**src/rtl/seq_det_pkg.sv**
```systemverilog
// Shared constants for the parameterised serial sequence detector.
package seq_det_pkg;

  localparam int unsigned SEQ_LEN_MAX = 16;
  localparam int unsigned SEQ_LEN_DEF = 4;
  localparam int unsigned CNT_W_DEF   = 8;
  localparam logic [SEQ_LEN_MAX-1:0] RESET_PATTERN_DEF = 16'b1011;

endpackage : seq_det_pkg

```
**src/rtl/sat_counter.sv**
```systemverilog
// Saturating up-counter with synchronous clear; clear beats increment.
module sat_counter #(
  parameter int unsigned WIDTH = 8
) (
  input  logic             clk,
  input  logic             rst_n,
  input  logic             inc,
  input  logic             clr,
  output logic [WIDTH-1:0] count
);

  always_ff @(posedge clk or negedge rst_n) begin
    if (!rst_n) begin
      count <= '0;
    end else if (clr) begin
      count <= '0;
    end else if (inc && (count != {WIDTH{1'b1}})) begin
      count <= count + WIDTH'(1);
    end
  end

endmodule : sat_counter

```
**src/rtl/param_sequence_detector.sv**
```systemverilog
// Serial pattern detector with loadable pattern, overlap/non-overlap modes
// and a saturating match counter.
module param_sequence_detector
  import seq_det_pkg::*;
#(
  parameter int unsigned         SEQ_LEN       = SEQ_LEN_DEF,
  parameter int unsigned         CNT_W         = CNT_W_DEF,
  parameter logic [SEQ_LEN-1:0]  RESET_PATTERN = RESET_PATTERN_DEF[SEQ_LEN-1:0]
) (
  input  logic               clk,
  input  logic               rst_n,
  input  logic               dataIn,
  input  logic               validIn,
  input  logic [SEQ_LEN-1:0] patternIn,
  input  logic               patternLoad,
  input  logic               overlapEn,
  input  logic               cntClr,
  output logic               detected,
  output logic [CNT_W-1:0]   matchCount,
  output logic               armed
);

  localparam int unsigned FILL_W = $clog2(SEQ_LEN + 1);
  localparam logic [FILL_W-1:0] FULL = FILL_W'(SEQ_LEN);

  logic [SEQ_LEN-1:0] history, history_nxt, hist_shift;
  logic [SEQ_LEN-1:0] pattern, pattern_nxt;
  logic [FILL_W-1:0]  fill, fill_nxt, fill_inc;
  logic               match;

  // Candidate shift, compare and next-state selection; load wins over data.
  always_comb begin
    history_nxt = history;
    pattern_nxt = pattern;
    fill_nxt    = fill;
    hist_shift  = {history[SEQ_LEN-2:0], dataIn};
    fill_inc    = (fill == FULL) ? FULL : fill + FILL_W'(1);
    match       = validIn && !patternLoad && (fill_inc == FULL) &&
                  (hist_shift == pattern);

    if (patternLoad) begin
      pattern_nxt = patternIn;
      fill_nxt    = '0;
    end else if (validIn) begin
      history_nxt = hist_shift;
      fill_nxt    = (match && !overlapEn) ? '0 : fill_inc;
    end
  end

  always_ff @(posedge clk or negedge rst_n) begin
    if (!rst_n) begin
      history  <= '0;
      fill     <= '0;
      pattern  <= RESET_PATTERN;
      detected <= 1'b0;
      armed    <= 1'b0;
    end else begin
      history  <= history_nxt;
      fill     <= fill_nxt;
      pattern  <= pattern_nxt;
      detected <= match;
      armed    <= (fill_nxt == FULL);
    end
  end

  sat_counter #(
    .WIDTH(CNT_W)
  ) u_match_cnt (
    .clk  (clk),
    .rst_n(rst_n),
    .inc  (match),
    .clr  (cntClr),
    .count(matchCount)
  );

endmodule : param_sequence_detector

```
**config.mk**
```make
export PLATFORM = asap7
export DESIGN_NAME = param_sequence_detector
export DESIGN_NICKNAME = d
export VERILOG_FILES = /design/src/rtl/seq_det_pkg.sv /design/src/rtl/sat_counter.sv /design/src/rtl/param_sequence_detector.sv
export SDC_FILE = /design/constraint.sdc
export NUM_CORES = 1
export LEC_CHECK = 0
export BUFFER_PORTS_ARGS = -buffer_cell BUFx2_ASAP7_75t_R
export CORE_MARGIN = 3
export CORE_UTILIZATION = 32
export CORNER = BC
export CTS_CLUSTER_DIAMETER = 50
export DETAILED_ROUTE_END_ITERATION = 12
export HOLD_SLACK_MARGIN = 5.0
export PLACE_DENSITY = 0.6
export SYNTH_ARGS = -nofsm -noshare
export SYNTH_HDL_FRONTEND = slang
export SYNTH_SLANG_ARGS = --single-unit
```
**constraint.sdc**
```tcl
# times in ps, capacitances in fF
create_clock -name clk -period 255 [get_ports clk]
set_input_delay 25.5 -clock clk [delete_from_list [all_inputs] [get_ports clk]]
set_output_delay 25.5 -clock clk [all_outputs]
set_load 1 [all_outputs]
```
==> metrics.md <==
| Metric | Value |
|---|---|
| Outcome | `complete, no violations` |
| Std cell rows | `26` |
| TNS Setup | `0 ps` |
| Biggest cell delay along the critical path | `58 ps` |
| Cell area after synthesis | `17.0 um^2` |
| Routed wl M3 | `approximately 160 um` |
| Core ar. | `slightly above 50 um^2` |
| Post-layout net count | `175` |
| Antenna diode count | `0` |
| Worst min-delay path category | `in2async` |
| Design Area, Final | `21.3 um^2` |
| Pwr/cell area | `10100 mW/mm^2` |
| Register-to-Register Path Depth | `5` |
| Clk slew on worst S/H paths | `27 ps` |
| Max clock buf depth | `2` |
| Commonest non-fill, non-tap cell in the layout | `BUFx2` |
| Dpl cell area | `around 20 um^2` |
| Slew Viols, Final | `0` |
| Vias | `roughly 1200` |
| Slowest CP cell | `DFFASRHQNx1` |
| WL/cell | `around 1.6 um` |
| Reg2reg start | `fill[1]` |
| Die area | `177 um^2` |
| Number of global-route vias before repair | `1128` |
| Rel. slew slack | `0.785` |
| Max-cap violation count | `0` |
| Via/cell ratio | `roughly 5.7` |
| Final Hold Viols | `0` |
| Initial DRC Count | `31` |
| # setup viols final | `0` |
| Yosys warnings | `1` |
| Htree depth | `1` |
| Crit path max fanout | `10` |
| Share of layout cells above drive strength 1 | `0.331` |
| CP startpoint kind | `flip-flop` |
| Critical Path AT | `~240 ps` |
| Ys async rst share | `1.00` |
| First-pass GRT wire length | `543 um` |
| M4 routed WL | `38 um` |
| Crit path cell chain | `INVx1 -> OR3x1 -> AO221x1 -> OR4x1 -> OA221x2` |
| FMAX | `4910 MHz` |
| Drt first pass iters | `3` |
| Die W | `about 13 um` |
| CP endpoint kind | `flip-flop` |
| Pre-CTS WS | `roughly 53 ps` |
| #FFs+latches synth | `20` |
| RSZ-0062 raised after global routing | `no` |
| Skew-Pair Late Insertion Delay | `between 30 and 40 ps` |
| Worst path bufs/invs | `1` |
| Routability cong. | `0.543` |
| Top routing layer in use | `M5` |
| Initial core utilization | `0.335` |
| Worst R2R Setup Slack | `51 ps` |
| Final Instance Count excl. Fillers | `approximately 220` |
| DRC viols | `0` |
| P_sw | `a little over 70 uW` |
| Synth Flop Type | `DFFASRHQNx1` |
| Worst Tran Pin Value | `approximately 69 ps` |
| ANT nets after route | `0` |
| FILL cells | `258` |
| Combinational group share of total power | `0.235` |
| Final HPWL DP | `278 um` |
| Critical setup path kind | `reg2reg` |
| Flop pwr share | `0.434` |
| Distinct cells, synth | `26` |
| Switching Fraction | `0.335` |
| Setup WS post-layout | `51.4 ps` |
| CTS resizes | `0` |
| Dpl cells | `roughly 210` |
| Layout Area Growth over Synthesis | `25.1%` |
| Final Routed Wirelength | `around 340 um` |
| Root Buffer | `BUFx2` |
| Leakage | `about 9.2 nW` |
| Wire length on M2 | `130 um` |
| Crit Reg-Reg Endpoint | `u_match_cnt.count[6]` |
| Postcts setup bufs | `0` |
| VDD IR-drop max | `2.15 mV` |
| # IOs | `21` |
| WP data required | `289 ps` |
| Fin crit period | `204 ps` |
| Sequential area share after synthesis | `0.446` |
| Syn Area/Cell | `0.145 um^2` |
| P_int | `143 uW` |
| Syn Inst Count | `about 120` |
| GR Util All Layers | `0.0233` |
| CTS Buf Count | `3` |
| Clock skew | `just under 4 ps` |
| Hold_buf cts | `6` |
| Final Cycle Share | `0.798` |
| Die Ht | `13.3 um` |
| Largest net degree at the start of global routing | `21` |
| Remaining Overflow, GRT | `0` |
| Port Buffer Count | `20` |
| Commonest non-fill, non-tap cells in the layout | `BUFx2 (29), INVx1 (23), DFFASRHQNx1 (20), TIEHIx1 (20)` |
| Clock power frac | `0.331` |
| CTS tree | `built` |
| # clock sinks | `20` |
| Crit path from | `fill[1]` |
| Critical path's top delay family | `compound AO/OA/AOI/OAI gates` |
-- logic make-up after synthesis --
| kind of cell | after synthesis | share of synthesized area |
|---|---|---|
| buffers and inverters | 26 | 0.0806 |
| DFF | 20 | 0.446 |
| AOI/OAI and AO/OA | 29 | 0.225 |
| xor gates and xnor gates | 3 | 0.0283 |
| other | 1 | 0.00257 |
| and+or+nand+nor | 38 | 0.218 |
-- sequential cells by signal (all words and copies together), names as in the netlist --
name	flops
armed	1
detected	1
fill	3
history	3
pattern	4
u_match_cnt.count	8
-- Yosys cell counts, types with 2 or more instances --
cell type	n	area, um^2
INVx1	23	1.01
DFFASRHQNx1	20	7.58
AO21x1	8	0.700
OR3x1	8	0.700
AND2x2	5	0.437
NOR2x1	5	0.437
OR4x1	5	0.510
AND3x1	4	0.350
OA211x2	4	0.467
OA21x2	4	0.408
OR2x2	4	0.350
AO31x2	3	0.700
AOI21x1	3	0.350
NOR3x1	3	0.481
OR5x1	3	0.350
AO221x1	2	0.292
AOI211x1	2	0.350
BUFx6f	2	0.292
XOR2x2	2	0.321
-- layout make-up --
class                           instances  area (um^2)  share of cell area
Clock buffer                            4        0.394              0.0185
Sequential cell                        20         7.58               0.356
Tap cell                               52         1.52              0.0713
Inverter                               23         1.01              0.0473
Tie cell                               20        0.875              0.0411
Multi-Input combinational cell         70         8.00               0.376
Timing Repair Buffer                   26         1.90              0.0891
-- metal layers --
metal,track usage,vias to the layer above
M1,-,475
M2,0.0473,672
M3,0.0449,59
M4,0.0146,13
M5,0.00698,0
M6,0,0
M7,0,-
-- power groups by stage --
stage	combinational, mW	sequential (mW)	clock, mW
after floorplan	0.0412	0.0955	0
after global placement	0.0478	0.0961	0
after detailed placement	0.0485	0.0962	0
after CTS	0.0507	0.0936	0.0723
after global routing	0.0533	0.0941	0.0756
final	0.0506	0.0936	0.0715
-- worst max-delay path by stage --
stage	slack, ps	end	depth (start not counted)
finish	51	u_match_cnt.count[6]	5
global route	47	u_match_cnt.count[6]	5
CTS	52	u_match_cnt.count[6]	5
detailed placement	53	u_match_cnt.count[6]	5
global placement	58	u_match_cnt.count[6]	5
floorplan	67	u_match_cnt.count[6]	6
-- stage by stage --
| stage | total power, mW | hold slack [ps] | utilization |
|---|---|---|---|
| 2_1_floorplan | 0.137 | -0.292 | - |
| 5_1_grt | 0.223 | 5.70 | 0.419 |
| 4_1_cts | 0.217 | 5.99 | 0.419 |
| 3_3_place_gp | 0.144 | 36.2 | 0.402 |
| 6_report | 0.216 | 6.52 | 0.419 |
| 3_5_place_dp | 0.145 | 36.6 | 0.402 |
Power figures use the tool's default switching activity.
